==> src/rtl/sync_fifo_lvl.sv <==
// Single-clock FIFO with occupancy count, almost-full/empty flags and optional fall-through read.
// Define SYNC_FIFO_LVL_ERR_EN to add sticky overflow (ovf) / underflow (udf) outputs.
module sync_fifo_lvl #(
    parameter int DATA_BITS       = 8,
    parameter int FIFO_DEPTH_BITS = 3,
    parameter int AFULL_THRESH    = 6,
    parameter int AEMPTY_THRESH   = 1,
    parameter int FWFT            = 0
) (
    input  logic                       clk,
    input  logic                       rst,
    input  logic                       we,
    input  logic [DATA_BITS-1:0]       dataIn,
    input  logic                       re,
    output logic [DATA_BITS-1:0]       dataOut,
    output logic                       wfull,
    output logic                       rempty,
    output logic                       afull,
    output logic                       aempty,
    output logic [FIFO_DEPTH_BITS:0]   level
`ifdef SYNC_FIFO_LVL_ERR_EN
    ,
    output logic                       ovf,
    output logic                       udf
`endif
);
    localparam int PW    = FIFO_DEPTH_BITS + 1;
    localparam int DEPTH = 1 << FIFO_DEPTH_BITS;
    localparam logic [PW-1:0] DEPTH_L  = DEPTH[PW-1:0];
    localparam logic [PW-1:0] AFULL_L  = AFULL_THRESH[PW-1:0];
    localparam logic [PW-1:0] AEMPTY_L = AEMPTY_THRESH[PW-1:0];

    logic [DATA_BITS-1:0] mem [DEPTH];

    logic [PW-1:0] wptr_q, wptr_d, rptr_q, rptr_d, level_q, level_d;
    logic          wfull_q, wfull_d, rempty_q, rempty_d;
    logic          afull_q, afull_d, aempty_q, aempty_d;
    logic          wacc, racc;
    logic [FIFO_DEPTH_BITS-1:0] waddr, raddr;

    assign waddr = wptr_q[FIFO_DEPTH_BITS-1:0];
    assign raddr = rptr_q[FIFO_DEPTH_BITS-1:0];

    // A read of a full FIFO frees the slot the same-cycle write lands in.
    assign racc = re & ~rempty_q;
    assign wacc = we & (~wfull_q | racc);

    always_comb begin
        wptr_d  = wptr_q;
        rptr_d  = rptr_q;
        level_d = level_q;
        if (wacc) wptr_d = wptr_q + 1'b1;
        if (racc) rptr_d = rptr_q + 1'b1;
        if (wacc && !racc)      level_d = level_q + 1'b1;
        else if (racc && !wacc) level_d = level_q - 1'b1;
        wfull_d  = (level_d == DEPTH_L);
        rempty_d = (level_d == '0);
        afull_d  = (level_d >= AFULL_L);
        aempty_d = (level_d <= AEMPTY_L);
    end

    always_ff @(posedge clk) begin
        if (rst) begin
            wptr_q   <= '0;
            rptr_q   <= '0;
            level_q  <= '0;
            wfull_q  <= 1'b0;
            rempty_q <= 1'b1;
            afull_q  <= 1'b0;
            aempty_q <= 1'b1;
        end else begin
            wptr_q   <= wptr_d;
            rptr_q   <= rptr_d;
            level_q  <= level_d;
            wfull_q  <= wfull_d;
            rempty_q <= rempty_d;
            afull_q  <= afull_d;
            aempty_q <= aempty_d;
        end
    end

    always_ff @(posedge clk) begin
        if (wacc) mem[waddr] <= dataIn;
    end

    generate
        if (FWFT != 0) begin : g_fwft
            // Head word is shown while non-empty; zero otherwise keeps reset output clean.
            assign dataOut = rempty_q ? '0 : mem[raddr];
        end else begin : g_reg_read
            logic [DATA_BITS-1:0] dout_q, dout_d;
            always_comb begin
                dout_d = dout_q;
                if (racc) dout_d = mem[raddr];
            end
            always_ff @(posedge clk) begin
                if (rst) dout_q <= '0;
                else     dout_q <= dout_d;
            end
            assign dataOut = dout_q;
        end
    endgenerate

    assign wfull  = wfull_q;
    assign rempty = rempty_q;
    assign afull  = afull_q;
    assign aempty = aempty_q;
    assign level  = level_q;

`ifdef SYNC_FIFO_LVL_ERR_EN
    logic ovf_q, ovf_d, udf_q, udf_d;
    always_comb begin
        ovf_d = ovf_q | (we & ~wacc);
        udf_d = udf_q | (re & rempty_q);
    end
    always_ff @(posedge clk) begin
        if (rst) begin
            ovf_q <= 1'b0;
            udf_q <= 1'b0;
        end else begin
            ovf_q <= ovf_d;
            udf_q <= udf_d;
        end
    end
    assign ovf = ovf_q;
    assign udf = udf_q;
`endif
endmodule
==> config.mk <==
export PLATFORM = ihp-sg13g2
export DESIGN_NAME = sync_fifo_lvl
export DESIGN_NICKNAME = d
export VERILOG_FILES = /design/src/rtl/sync_fifo_lvl.sv
export SDC_FILE = /design/constraint.sdc
export NUM_CORES = 1
export LEC_CHECK = 0
export ABC_AREA = 1
export BUFFER_PORTS_ARGS = -buffer_cell sg13g2_buf_2
export CAP_MARGIN = 25
export CORE_MARGIN = 35
export CORE_UTILIZATION = 40
export CTS_CLUSTER_SIZE = 5
export DETAILED_ROUTE_END_ITERATION = 12
export PLACE_DENSITY = 0.62
export REMOVE_ABC_BUFFERS = 1
export SETUP_SLACK_MARGIN = 0.05
export SYNTH_ARGS = -nofsm -noshare
export SYNTH_HDL_FRONTEND = slang
export SYNTH_SLANG_ARGS = --single-unit
==> constraint.sdc <==
create_clock -name clk -period 0.95 [get_ports clk]
set_input_delay 0.0475 -clock clk [delete_from_list [all_inputs] [get_ports clk]]
set_output_delay 0.0475 -clock clk [all_outputs]
set_load 0.01 [all_outputs]
### Word level (Yosys, flattened, before mapping)

Memory sizes are Yosys's and may differ from the RTL's. A register that Yosys moved wholly into a read port is not among the register bits.
Cells that the tools add are included.

* memories kept: 1
* output and inout bits: 16
* register bits: 16
* bits in writable memories: 64
* word-level logic and storage cells: 29

* muxes and demuxes: 4
* reduce and logical (&&, ||, !) cells: 5
* bitwise logic cells: 5
* add/subtract/negate cells: 4
* order comparisons: 2
* equal/unequal tests: 1

Memory list
* mem: words 8, bits a word 8, rd ports 1, clocked after Yosys merged registers in 1, write ports 1, RTL line 33 `logic [DATA_BITS-1:0] mem [DEPTH];`

Operators with widths (count)
* $add 4x1->4 const B: 3
* $mux 4: 2
* $eq 4x4->1 const B: 1
* $ge 4x3->1 const B: 1
* $le 4x1->1 const B: 1
* $logic_not 4->1: 1
* $sub 4x1->4 const B: 1
* $and 1x1->1: 2
* $logic_and 1x1->1: 2
* $logic_not 1->1: 2
* $mux 1: 2
* $not 1->1: 2
* $or 1x1->1: 1

### Logic depth before layout (Yosys ltp)

Gate-level depths: netlist (run 1).

* depth in word-level cells: 9
* depth in mapped cells: 10
* mapped depth without buffers: 10

### Worst setup path before layout (run 1)

Ideal clock, no wire load.

* path kind: reg-to-reg
* from: register rempty_q (netlist: rempty)
* to: memory mem[2][0]
* cell stages (with the launch flop): 9
* data required time: 0.823 ns
* slack: -0.054 ns
* arrival: 0.877 ns
* period minus slack after synthesis: 1.004 ns
* path buffers: 2
* path through: dfrbpq_1 > inv_2 > nand2_2 > a21oi_2 > nor2b_2 > nand3_1 > buf_4 > buf_8 > o21ai_1

* longest elaborated chain between the ends: 6

RTL lines
* start: declaration: RTL line 36 `logic wfull_q, wfull_d, rempty_q, rempty_d;`
* start signal: assignment: RTL line 76 `rempty_q <= rempty_d;`
* $not 1->1: RTL line 45 `assign racc = re & ~rempty_q;`
* $and 1x1->1: RTL line 45
* $or 1x1->1: RTL line 46 `assign wacc = we & (~wfull_q | racc);`
* $and 1x1->1: RTL line 46
* $mux 1: RTL line 83 `if (wacc) mem[waddr] <= dataIn;`
* $mux 1 (implied by the code): RTL line 83
* end: declaration: RTL line 33

Every way passes these cells.

### Worst setup path in the final report (run 1)

* from: register rempty_q (netlist: rempty)
* to: memory mem[0][1]

Same word-level chain as after synthesis.

==> flow_summary.rst, run 1 <==
.. list-table::
   :header-rows: 1

   * - Metric
     - Value
   * - Result of the run
     - finished with violations
   * - Failing checks
     - max-fanout violations, negative setup slack
   * - # Taps
     - 0
   * - Critical path endpoint category
     - flop
   * - RePlAce Congestion
     - 0.476
   * - Chain of cells forming the critical path
     - inv_2, nand2_2, a21oi_2, nor2b_2, buf_2, nand2_2, buf_8, o21ai_1
   * - Setup repair after global routing missed its margin
     - yes
   * - Setup violation total in the final timing report
     - 57
   * - Type of element launching the critical path
     - flop
   * - Data required time at the worst endpoint
     - 1.15 ns
   * - # DRC
     - 0
   * - Share of the clock period used by the worst path
     - 1.10
   * - Max-fanout violation count
     - 1
   * - Starting density of the core
     - 0.421
   * - Average instance area after synthesis
     - 16.2 um2
   * - Library cell with the highest instance count after synthesis
     - nand2_1
   * - Largest area contributor in the netlist
     - dfrbpq_1
   * - Total number of H-tree levels
     - 4
   * - DRC marker count from the first detailed-route iteration
     - 112
   * - Final-report hold violation count
     - 0
   * - Y dimension of the die
     - 205 um
   * - Clock slew at reported path FFs
     - 0.04 ns
   * - Peak supply drop
     - 10800 uV
   * - Total overflow reported by the global router
     - 0
   * - Deepest clock path buffer count
     - 2
   * - Fin crit period
     - 1.05 ns
   * - Row Count
     - 34
   * - Number of buffers inserted during clock tree synthesis
     - 17
   * - Global Route Usage Sum
     - 0.0471
   * - Ys flop type
     - dfrbpq_1
   * - Power per cell area
     - 963 nW/um2
   * - Yosys reg bits
     - 86
   * - Global-route wire length before repair
     - 23000 um
   * - Relative slew margins
     - 0.897
   * - Pre-Repair DR Iteration Count
     - 4
   * - Mapped Area
     - 7300 um2
   * - Slowest Stage Delay on Critical Path
     - 0.19 ns
   * - Arrival time worst endpoint
     - 1.24 ns
   * - Worst setup path class
     - flop to flop
   * - Static leakage power
     - 536 nW
   * - Number of vias in the routed layout
     - 3376
   * - CTS tree
     - done
   * - Area of the core region
     - 17300 um2
   * - Number of buffers added on ports
     - 27
   * - Most common library cells after synthesis
     - nand2_1 (104), dfrbpq_1 (86), o21ai_1 (69), nand3_1 (45)
   * - Synth-to-Final Area Change
     - 32.6%
   * - Min-delay worst type
     - input port to flop
   * - Ranking of synthesized cells by area
     - dfrbpq_1 (58%), nand2_1 (10%), o21ai_1 (8.6%)
   * - Final HPWL from detailed placement
     - 11000 um
   * - Post-Route WL
     - 14400 um
   * - Number of placed I/O pins
     - 28
   * - Via count of the first global-routing pass
     - 3660
   * - Fraction of the yosys area taken by sequential cells
     - 0.577
   * - Clock Sink Count
     - 86
   * - Share of post-route cells with drive strength above 1
     - 0.234
   * - Gate count of the mapped netlist
     - 451
   * - Delay-heaviest family, CP
     - simple AND/OR/NAND/NOR gates
   * - # diodes
     - 0
   * - Worst Tran Pin Value
     - 0.257 ns
   * - Cell at the slowest stage of the critical path
     - dfrbpq_2
   * - Maximum fanout along the worst path
     - 8
   * - Final Worst Setup Slack
     - -0.0952 ns
   * - Crit-path most repeated cell
     - nand2_2
   * - Antenna violations before repair
     - 0
   * - Number of distinct library cell variants in the gate-level netlist after synthesis
     - 23
   * - Number of nets with antenna violations after detailed routing
     - 0
   * - Yosys synthesis warning count
     - 1
   * - Critical path buffers and inverters
     - 3
   * - Vias per std cell
     - 5.29
   * - Number of max-cap violations
     - 0
   * - Clock root buffer
     - buf_4
   * - Maximum number of pins on one net before global-route repair
     - 17
   * - Fmax achieved
     - 0.957 GHz
   * - Clock latency on the worst-skew pair
     - 0.34 ns
   * - Accumulated negative setup slack
     - -3.31 ns
   * - Die width
     - 205 um
   * - Filler instances
     - 969
   * - Area fraction of the dominant cell type after synthesis
     - 0.577
   * - Final Power
     - 9.32 mW
   * - Die area
     - 42100 um2
   * - Routed wirelength normalized by instance count
     - 22.5 um
   * - Worst hold margin
     - 0.0479 ns
   * - Max-slew violations
     - 0
   * - Net count, final
     - 642
   * - Post-route clock skew
     - 0.00453 ns
[area by class of cell]
type	count	area [um2]	area share
clock buffer	17	392	0.0405
clock inverter	10	54.4	0.00563
inverter	30	189	0.0195
multi-input combinational	314	2840	0.294
sequential	86	4220	0.436
tie	86	624	0.0645
timing repair buffer	95	1350	0.140
[worst paths after layout]
check                           startpoint   endpoint  slack [ns]  depth (start not counted)
worst max-delay path                rempty  mem[0][1]        -0.1                          8
worst min-delay path             dataIn[0]  mem[1][0]        0.05                          3
worst max register to register      rempty  mem[0][1]        -0.1                          8
worst min register to register   mem[0][7]  mem[0][7]        0.29                          2
[registers in the layout (all words and copies together), names as in the netlist]
signal / cells
rptr_q: 3
wfull: 1
dataOut: 8
rempty: 1
aempty: 1
afull: 1
mem: 64
level: 4
wptr_q: 3
[power by group]
| part | switching (mW) | internal (mW) |
|---|---|---|
| sequential | 0.223 | 5.66 |
| clock | 0.948 | 1.30 |
| combinational | 0.639 | 0.547 |
[placed cells by master (no fill, tap or decap), types with 4 or more instances in the layout]
master	n
nand2_2	32
tiehi	86
nor3_1	5
nand3_1	45
buf_1	24
buf_8	39
nand2b_1	26
buf_2	34
a21oi_2	12
buf_4	10
o21ai_1	69
dfrbpq_1	83
inv_1	34
buf_16	4
a21oi_1	18
nor2_1	14
nand2_1	80
inv_4	4
nor2_2	4
[metrics by stage]
step / utilization / cell area [um2] / std cells / worst slack, ns
after floorplan: - / 7670 / 516 / -0.333
after global placement: 0.493 / 8550 / 599 / -0.0897
after detailed placement: 0.493 / 8550 / 599 / -0.110
after CTS: 0.536 / 9290 / 634 / -0.106
after global routing: 0.558 / 9670 / 638 / -0.195
final: 0.558 / 9670 / 638 / -0.0952
[routing by layer]
layer	routed length [um]	GRT usage
Metal2	7640	0.110
Metal4	249	0.00103
Metal5	0	0
Metal3	6500	0.0802
[worst register-to-register path: cells and delay by family, from the launching register on]
| kind | cells | stage delay [ns] |
|---|---|---|
| AO/OA/AOI/OAI | 2 | 0.19 |
| buffers and inverters | 3 | 0.24 |
| AND/OR/NAND/NOR | 3 | 0.28 |
| flip-flops | 1 | 0.19 |
[cell families (layout without fill, tap and decap cells)]
group / count (synthesis) / after routing / share of synthesized area
other cells: 1 / 86 / 0.000995
buf+inv: 50 / 152 / 0.0557
compound gates: 100 / 100 / 0.125
xor+xnor: 1 / 1 / 0.00199
simple gates: 213 / 213 / 0.239
flops: 86 / 86 / 0.577
[what timing repair did]
item / 4_1_cts / 5_1_grt
setup buffers: 8 / 5
hold endpoints to repair: 3 / 0
gates resized for setup: 42 / 45
endpoints found under the setup margin: 83 / 85
hold buffers: 1 / 0
pin swaps: 28 / 21
(Power assumes the default switching activity.)
==> run 2, diff against run 1 <==
BUFFER_PORTS_ARGS = default   (was -buffer_cell sg13g2_buf_2)
DONT_BUFFER_PORTS = 1   (was default)
PLACE_DENSITY = default   (was 0.62)
==> run 2 against run 1 <==
The flow still finishes with violations (max-fanout violations, negative setup slack). Global-route usage is essentially flat. Final cell count shrank 0.47%. Combinational power is essentially flat. Largest cell class unchanged. Largest power group unchanged.
==> flow_summary.rst, run 2 (synthesized netlist as in run 1, its figures left out) <==
.. list-table::
   :header-rows: 1

   * - Metric
     - Value
   * - Reg-to-reg critical path startpoint
     - rempty (unchanged)
   * - Net count, final
     - 639 (was 642)
   * - Worst hold margin
     - 0.0503 ns (was 0.0479 ns)
   * - Most common library cell in the layout ignoring fill and taps
     - tiehi (unchanged)
   * - Max-fanout violation count
     - 1 (unchanged)
   * - Y dimension of the die
     - 205 um (unchanged)
   * - Fin crit period
     - 1.10 ns (was 1.05 ns)
   * - Cell at the slowest stage of the critical path
     - dfrbpq_2 (unchanged)
   * - Clock latency on the worst-skew pair
     - 0.34 ns (about the same)
   * - Delay-heaviest family, CP
     - simple AND/OR/NAND/NOR gates (unchanged)
   * - Metal4 Routed Length
     - 501 um (was 249 um)
   * - Static leakage power
     - 544 nW (was 536 nW)
   * - Via count of the first global-routing pass
     - 3447 (was 3660)
   * - Slowest Stage Delay on Critical Path
     - 0.19 ns (about the same)
   * - Area of the core region
     - 17300 um2 (unchanged)
   * - Register-to-register setup slack
     - -0.15 ns (was -0.1 ns)
   * - Die width
     - 205 um (unchanged)
   * - Die area
     - 42100 um2 (unchanged)
   * - Critical path endpoint category
     - flop (unchanged)
   * - Row Count
     - 34 (unchanged)
   * - Data required time at the worst endpoint
     - 1.15 ns (about the same)
   * - Clock Sink Count
     - 86 (unchanged)
   * - Relative slew margins
     - 0.913 (was 0.897)
   * - Reg with most FFs
     - mem (unchanged)
   * - Arrival time worst endpoint
     - 1.31 ns (was 1.24 ns)
   * - Number of buffers inserted during clock tree synthesis
     - 17 (unchanged)
   * - Number of nets with antenna violations after detailed routing
     - 0 (unchanged)
   * - Clock slew at reported path FFs
     - 0.04 ns (about the same)
   * - Final HPWL from detailed placement
     - 10800 um (was 11000 um)
   * - Final-report hold violation count
     - 0 (unchanged)
   * - Fmax achieved
     - 0.908 GHz (was 0.957 GHz)
   * - Hold Crit Endpoint
     - level[2] (was mem[1][0])
   * - Critical path buffers and inverters
     - 3 (unchanged)
   * - Maximum fanout along the worst path
     - 8 (unchanged)
   * - # Taps
     - 0 (unchanged)
   * - Type of element launching the critical path
     - flop (unchanged)
   * - Synth-to-Final Area Change
     - 31.8% (was 32.6%)
   * - Share of post-route cells with drive strength above 1
     - 0.209 (was 0.234)
   * - Number of buffers added on ports
     - 0 (was 27)
   * - Vias per std cell
     - 5.44 (was 5.29)
   * - Worst Tran Pin Value
     - 0.218 ns (was 0.257 ns)
   * - Total number of H-tree levels
     - 4 (unchanged)
   * - Starting density of the core
     - 0.421 (unchanged)
   * - Worst setup path class
     - flop to flop (unchanged)
   * - Most frequent cells in the layout
     - tiehi (86), nand2_1 (84), dfrbpq_1 (83), o21ai_1 (69), nand3_1 (45) (was tiehi (86), dfrbpq_1 (83), nand2_1 (80), o21ai_1 (69), nand3_1 (45))
   * - Global Route Usage Sum
     - 0.0470 (was 0.0471)
   * - Routed wirelength normalized by instance count
     - 23.7 um (was 22.5 um)
   * - Chain of cells forming the critical path
     - inv_2, nand2_2, a21oi_2, buf_2, nand2_2, nor2b_2, nand2_2, buf_8, nand2_1, o21ai_1 (was inv_2, nand2_2, a21oi_2, nor2b_2, buf_2, nand2_2, buf_8, o21ai_1)
   * - Number of placed I/O pins
     - 28 (unchanged)
   * - Non-filler cells in the finished layout
     - 635 (was 638)
   * - Failing checks
     - max-fanout violations, negative setup slack (unchanged)
   * - CTS tree
     - done (unchanged)
   * - Power per cell area
     - 976 nW/um2 (was 963 nW/um2)
   * - Pre-Repair DR Iteration Count
     - 4 (unchanged)
   * - Max-slew violations
     - 0 (unchanged)
   * - Post-route clock skew
     - 0.00652 ns (was 0.00453 ns)
   * - Total overflow reported by the global router
     - 0 (unchanged)
   * - Result of the run
     - finished with violations (unchanged)
   * - Worst-case reg-to-reg path depth
     - 10 (was 8)
   * - Post-Route WL
     - 15000 um (was 14400 um)
   * - Final Instance Area
     - 9610 um2 (was 9670 um2)
   * - Total placed instance area
     - 8290 um2 (was 8550 um2)
   * - Peak supply drop
     - 10300 uV (was 10800 uV)
   * - Antenna violations before repair
     - 0 (unchanged)
   * - Number of vias in the routed layout
     - 3453 (was 3376)
   * - Wire length on Metal3
     - 6230 um (was 6500 um)
   * - Min-delay worst type
     - input port to flop (unchanged)
   * - Number of max-cap violations
     - 0 (unchanged)
   * - DRC marker count from the first detailed-route iteration
     - 170 (was 112)
   * - Setup repair after global routing missed its margin
     - yes (unchanged)
   * - Capturing point of the worst reg2reg path
     - mem[7][3] (was mem[0][1])
   * - Clock root buffer
     - buf_4 (unchanged)
   * - Deepest clock path buffer count
     - 2 (unchanged)
   * - RePlAce Congestion
     - 0.478 (was 0.476)
   * - Maximum number of pins on one net before global-route repair
     - 17 (unchanged)
   * - Routed Metal2 length
     - 8310 um (was 7640 um)
   * - # diodes
     - 0 (unchanged)
   * - Global-route wire length before repair
     - 22800 um (was 23000 um)
   * - Crit-path most repeated cell
     - nand2_2 (unchanged)
   * - # DRC
     - 0 (unchanged)
   * - Inst Count DP
     - 574 (was 599)
   * - Final Worst Setup Slack
     - -0.152 ns (was -0.0952 ns)
   * - Largest register FFs
     - 64 (unchanged)
   * - Count of cells along the worst hold path
     - 6 (was 3)
   * - Share of the clock period used by the worst path
     - 1.16 (was 1.10)
   * - Hold wc startpoint
     - we (was dataIn[0])
   * - Setup violation total in the final timing report
     - 72 (was 57)
run 2: cell count changes in the layout (fill, tap and decap cells not counted), sizes merged:
cell and delta:
buf -11, dlygate4sd3 +8
run 2: how the worst max path moves through the flow:
stage                 from         to  slack, ns  cells past startpoint
floorplan           rempty  mem[2][0]      -0.33                      6
global placement    rempty  mem[6][0]      -0.10                      7
detailed placement  rempty  mem[6][7]      -0.14                      7
CTS                 rempty  mem[6][7]      -0.13                      7
global route        rempty     aempty      -0.22                      9
finish              rempty  mem[7][3]      -0.15                     10
run 2: final cells by class:
class | instances | area, um2
fillers | 935 | 7720
flip-flops and latches | 86 | 4220
multi-input cells | 314 | 2850
repair buffers | 92 | 1290
tie cells | 86 | 624
clock buffers | 17 | 392
inverters | 30 | 183
clock inverters | 10 | 54.4
run 2: per-stage QoR:
stage,util,setup WS [ns],power [mW],TNS [ns]
CTS,0.535,-0.134,9.32,-6.21
finish,0.555,-0.152,9.39,-6.76
floorplan,-,-0.333,6.51,-10.09
detailed placement,0.478,-0.141,6.90,-4.99
global placement,0.478,-0.101,6.85,-2.49
global route,0.555,-0.221,9.75,-12.60
run 2: power breakdown:
group	switching [mW]	internal, mW
clock network	0.963	1.30
registers	0.239	5.66
logic	0.633	0.589
total	1.84	7.55
run 2: worst register-to-register path, stage by stage, from the launching register on:
cell	delay, ns
dfrbpq_2	0.19
inv_2	0.03
nand2_2	0.06
a21oi_2	0.09
buf_2	0.09
nand2_2	0.06
nor2b_2	0.09
nand2_2	0.12
buf_8	0.12
nand2_1	0.05
o21ai_1	0.06
run 2: routing by layer:
metal   share of wire  up-vias  GRT usage
Metal4          0.033        0          0
Metal3           0.41       81     0.0725
Metal2           0.55     1539      0.120
Metal5              0        -          0
Metal1              -     1833          -
run 2: timing repair:
action,CTS,global route
setup buffers,22,11
pin swaps,27,20
hold buffers,8,1
setup endpoints to repair,83,86
endpoints found under the hold margin,68,1
resized for setup,49,51
==> run 3, diff against run 2 <==
ABC_AREA = default   (was 1)
==> run 3 against run 2 <==
The flow finishes with violations (negative hold slack, max-fanout violations, negative setup slack). Critical path depth down 4. Clock skew decreased by 0.0021 ns. Cell area shrank 2.6%. Core utilization is 1.2 points lower. Fmax rose by 3.1%. Sequential share of layout area rose by 1.1 points. Largest cell class unchanged. Largest power group unchanged.
==> flow_summary.rst, run 3 <==
.. list-table::
   :header-rows: 1

   * - Metric
     - Value
   * - Largest register FFs
     - 64 (unchanged)
   * - Post-route clock skew
     - 0.00437 ns (was 0.00652 ns)
   * - Maximum fanout along the worst path
     - 5 (was 8)
   * - Yosys reg bits
     - 86 (unchanged)
   * - Most frequent cells in the layout
     - tiehi (86), dfrbpq_1 (84), mux2_1 (68), buf_8 (30), buf_1 (30) (was tiehi (86), nand2_1 (84), dfrbpq_1 (83), o21ai_1 (69), nand3_1 (45))
   * - Share of post-route cells with drive strength above 1
     - 0.179 (was 0.209)
   * - Reg-to-reg critical path startpoint
     - rempty (unchanged)
   * - Clock slew at reported path FFs
     - 0.04 ns (about the same)
   * - Ys flop type
     - dfrbpq_1 (unchanged)
   * - Cell at the slowest stage of the critical path
     - dfrbpq_1 (was dfrbpq_2)
   * - Number of buffers added on ports
     - 0 (unchanged)
   * - Share of the clock period used by the worst path
     - 1.13 (was 1.16)
   * - Clock Sink Count
     - 86 (unchanged)
   * - Antenna violations before repair
     - 0 (unchanged)
   * - Most common library cells after synthesis
     - dfrbpq_1 (86), mux2_1 (68), nor2_1 (20), o21ai_1 (17), mux4_1 (16) (was nand2_1 (104), dfrbpq_1 (86), o21ai_1 (69), nand3_1 (45))
   * - Worst Tran Pin Value
     - 0.265 ns (was 0.218 ns)
   * - Relative slew margins
     - 0.895 (was 0.913)
   * - Delay-heaviest family, CP
     - simple AND/OR/NAND/NOR gates (unchanged)
   * - Compound-cell area share of the yosys netlist
     - 0.0484 (was 0.125)
   * - # diodes
     - 0 (unchanged)
   * - Global Route Usage Sum
     - 0.0427 (was 0.0470)
   * - Number of placed I/O pins
     - 28 (unchanged)
   * - Reg with most FFs
     - mem (unchanged)
   * - Synth-to-Final Area Change
     - 28.9% (was 31.8%)
   * - Dominant combinational cell family by area after synthesis
     - multiplexers (was simple AND/OR/NAND/NOR gates)
   * - Data required time at the worst endpoint
     - 1.17 ns (was 1.15 ns)
   * - Critical path endpoint category
     - flop (unchanged)
   * - Register-to-register setup slack
     - -0.12 ns (was -0.15 ns)
   * - Deepest clock path buffer count
     - 2 (unchanged)
   * - Clock root buffer
     - buf_4 (unchanged)
   * - Final HPWL from detailed placement
     - 9220 um (was 10800 um)
   * - Max-slew violations
     - 0 (unchanged)
   * - Final-report hold violation count
     - 5 (was 0)
   * - Final Instance Area
     - 9370 um2 (was 9610 um2)
   * - Worst hold margin
     - -0.143 ns (was 0.0503 ns)
   * - Pre-Repair DR Iteration Count
     - 4 (unchanged)
   * - Accumulated negative setup slack
     - -6.96 ns (was -6.76 ns)
   * - Share of the core filled with cells
     - 0.542 (was 0.555)
   * - Capturing point of the worst reg2reg path
     - mem[0][2] (was mem[7][3])
   * - Total placed instance area
     - 8280 um2 (was 8290 um2)
   * - Static leakage power
     - 567 nW (was 544 nW)
   * - Arrival time worst endpoint
     - 1.29 ns (was 1.31 ns)
   * - Hold Crit Endpoint
     - afull (was level[2])
   * - Result of the run
     - finished with violations (unchanged)
   * - Average instance area after synthesis
     - 24.4 um2 (was 16.2 um2)
   * - Failing checks
     - negative hold slack, max-fanout violations, negative setup slack (was max-fanout violations, negative setup slack)
   * - DRC marker count from the first detailed-route iteration
     - 136 (was 170)
   * - Yosys synthesis warning count
     - 1 (unchanged)
   * - RePlAce Congestion
     - 0.482 (was 0.478)
   * - Area of the core region
     - 17300 um2 (about the same)
   * - Row Count
     - 34 (unchanged)
   * - Filler instances
     - 872 (was 935)
   * - # DRC
     - 0 (unchanged)
   * - Most common library cell in the layout ignoring fill and taps
     - tiehi (unchanged)
   * - Area fraction of the dominant cell type after synthesis
     - 0.580 (was 0.577)
   * - Final Worst Setup Slack
     - -0.119 ns (was -0.152 ns)
   * - Post-Route WL
     - 13200 um (was 15000 um)
   * - Area occupied by registers
     - 4220 um2 (about the same)
   * - Critical path buffers and inverters
     - 1 (was 3)
   * - Area of combinational cells with multiple inputs
     - 2940 um2 (was 2850 um2)
   * - Number of distinct library cell variants in the gate-level netlist after synthesis
     - 32 (was 23)
   * - Mapped Area
     - 7260 um2 (was 7300 um2)
   * - Gate count of the mapped netlist
     - 298 (was 451)
   * - Worst setup path class
     - flop to flop (unchanged)
   * - CTS tree
     - done (unchanged)
   * - Largest area contributor in the netlist
     - dfrbpq_1 (unchanged)
   * - Ranking of synthesized cells by area
     - dfrbpq_1 (58%), mux2_1 (17%), mux4_1 (8.4%) (was dfrbpq_1 (58%), nand2_1 (10%), o21ai_1 (8.6%))
   * - Number of vias in the routed layout
     - 2650 (was 3453)
   * - Net count, final
     - 479 (was 639)
   * - Via count of the first global-routing pass
     - 2833 (was 3447)
   * - Y dimension of the die
     - 205 um (about the same)
   * - Total overflow reported by the global router
     - 0 (unchanged)
   * - Max-fanout violation count
     - 1 (unchanged)
   * - Starting density of the core
     - 0.421 (about the same)
   * - Min-delay worst type
     - input port to flop (unchanged)
   * - Routed wirelength normalized by instance count
     - 27.8 um (was 23.7 um)
   * - # Taps
     - 0 (unchanged)
   * - Number of buffers inserted during clock tree synthesis
     - 17 (unchanged)
   * - Die area
     - 41900 um2 (was 42100 um2)
   * - Maximum number of pins on one net before global-route repair
     - 17 (unchanged)
   * - Count of cells along the worst hold path
     - 2 (was 6)
   * - Number of max-cap violations
     - 0 (unchanged)
   * - Power per cell area
     - 1140 nW/um2 (was 976 nW/um2)
   * - Critical path launch point
     - rempty (unchanged)
   * - Number of nets with antenna violations after detailed routing
     - 0 (unchanged)
   * - Fin crit period
     - 1.07 ns (was 1.10 ns)
   * - Slowest Stage Delay on Critical Path
     - 0.18 ns (was 0.19 ns)
   * - Fraction of the yosys area taken by sequential cells
     - 0.580 (was 0.577)
   * - Chain of cells forming the critical path
     - nand2b_2, a21oi_2, nand2b_2, nor3_2, buf_4, mux2_1 (was inv_2, nand2_2, a21oi_2, buf_2, nand2_2, nor2b_2, nand2_2, buf_8, nand2_1, o21ai_1)
   * - Xor/xnor share of the synthesized area
     - 0.0140 (was 0.00199)
   * - Setup violation total in the final timing report
     - 76 (was 72)
   * - Fmax achieved
     - 0.936 GHz (was 0.908 GHz)
   * - Setup repair after global routing missed its margin
     - yes (unchanged)
   * - Die width
     - 205 um (about the same)
   * - Peak supply drop
     - 7710 uV (was 10300 uV)
   * - Hold wc startpoint
     - we (unchanged)
   * - Vias per std cell
     - 5.58 (was 5.44)
   * - Total number of H-tree levels
     - 4 (unchanged)
   * - Type of element launching the critical path
     - flop (unchanged)
   * - Global-route wire length before repair
     - 20000 um (was 22800 um)
   * - Library cell with the highest instance count after synthesis
     - dfrbpq_1 (was nand2_1)
   * - Worst-case reg-to-reg path depth
     - 6 (was 10)
   * - Crit-path most repeated cell
     - nand2b_2 (was nand2_2)
   * - Multiplexer share of the synthesized area
     - 0.254 (was 0)
   * - Area fraction in and, or, nand and nor cells after synthesis
     - 0.0779 (was 0.239)
   * - Clock latency on the worst-skew pair
     - 0.34 ns (about the same)
   * - Final Power
     - 10.7 mW (was 9.39 mW)
==> run 3: routing by layer <==
layer	vias up	wire, um	global-route usage
Metal1	1425	-	-
Metal2	1208	7050	0.104
Metal3	17	5990	0.0700
Metal4	0	150	0
Metal5	-	0	0
==> run 3: how the worst max path moves through the flow <==
stage / to / cells after the start
6_report: mem[0][2] / 6
5_1_grt: mem[0][2] / 6
4_1_cts: mem[0][2] / 6
3_5_place_dp: dataOut[5] / 4
3_3_place_gp: dataOut[5] / 4
2_1_floorplan: dataOut[0] / 4
==> run 3: layout make-up <==
cell class | instances | share of cell area
Sequential cell | 86 | 0.450
Clock buffer | 17 | 0.0418
Multi-Input combinational cell | 188 | 0.314
Inverter | 6 | 0.00368
Clock inverter | 10 | 0.00581
Timing Repair Buffer | 82 | 0.118
Tie cell | 86 | 0.0666
==> run 3: what timing repair did <==
item                                   4_1_cts  5_1_grt
pin swaps                                   20       12
endpoints found under the hold margin       78       21
hold buffers                                 7        2
setup buffers                               38        1
gates resized for setup                     32       19
setup endpoints to repair                   81       87
==> run 3: worst reg2reg max path: cells and delay by family (launching register included) <==
| kind | cells | stage delay [ns] |
|---|---|---|
| flip-flops | 1 | 0.18 |
| AO/OA/AOI/OAI | 1 | 0.10 |
| buffers and inverters | 1 | 0.14 |
| multiplexers | 1 | 0.16 |
| AND/OR/NAND/NOR | 3 | 0.36 |
==> run 3: through the flow <==
stage,hold WS (ns),std cells,setup WS (ns)
6_report,-0.143,475,-0.119
5_1_grt,-0.162,475,-0.184
4_1_cts,-0.179,472,-0.110
3_5_place_dp,0.116,418,-0.128
3_3_place_gp,0.115,418,-0.104
2_1_floorplan,0.100,366,-0.370
==> run 3: kinds of logic after synthesis <==
family	Yosys count
flip-flops	86
multiplexers	84
AND/OR/NAND/NOR	61
AO/OA/AOI/OAI	36
buffers and inverters	23
XOR/XNOR	7
other	1
==> run 3: report_power, final <==
| part | switching [mW] | internal (mW) |
|---|---|---|
| clock | 0.962 | 1.30 |
| combinational | 0.778 | 1.39 |
| sequential | 0.332 | 5.90 |
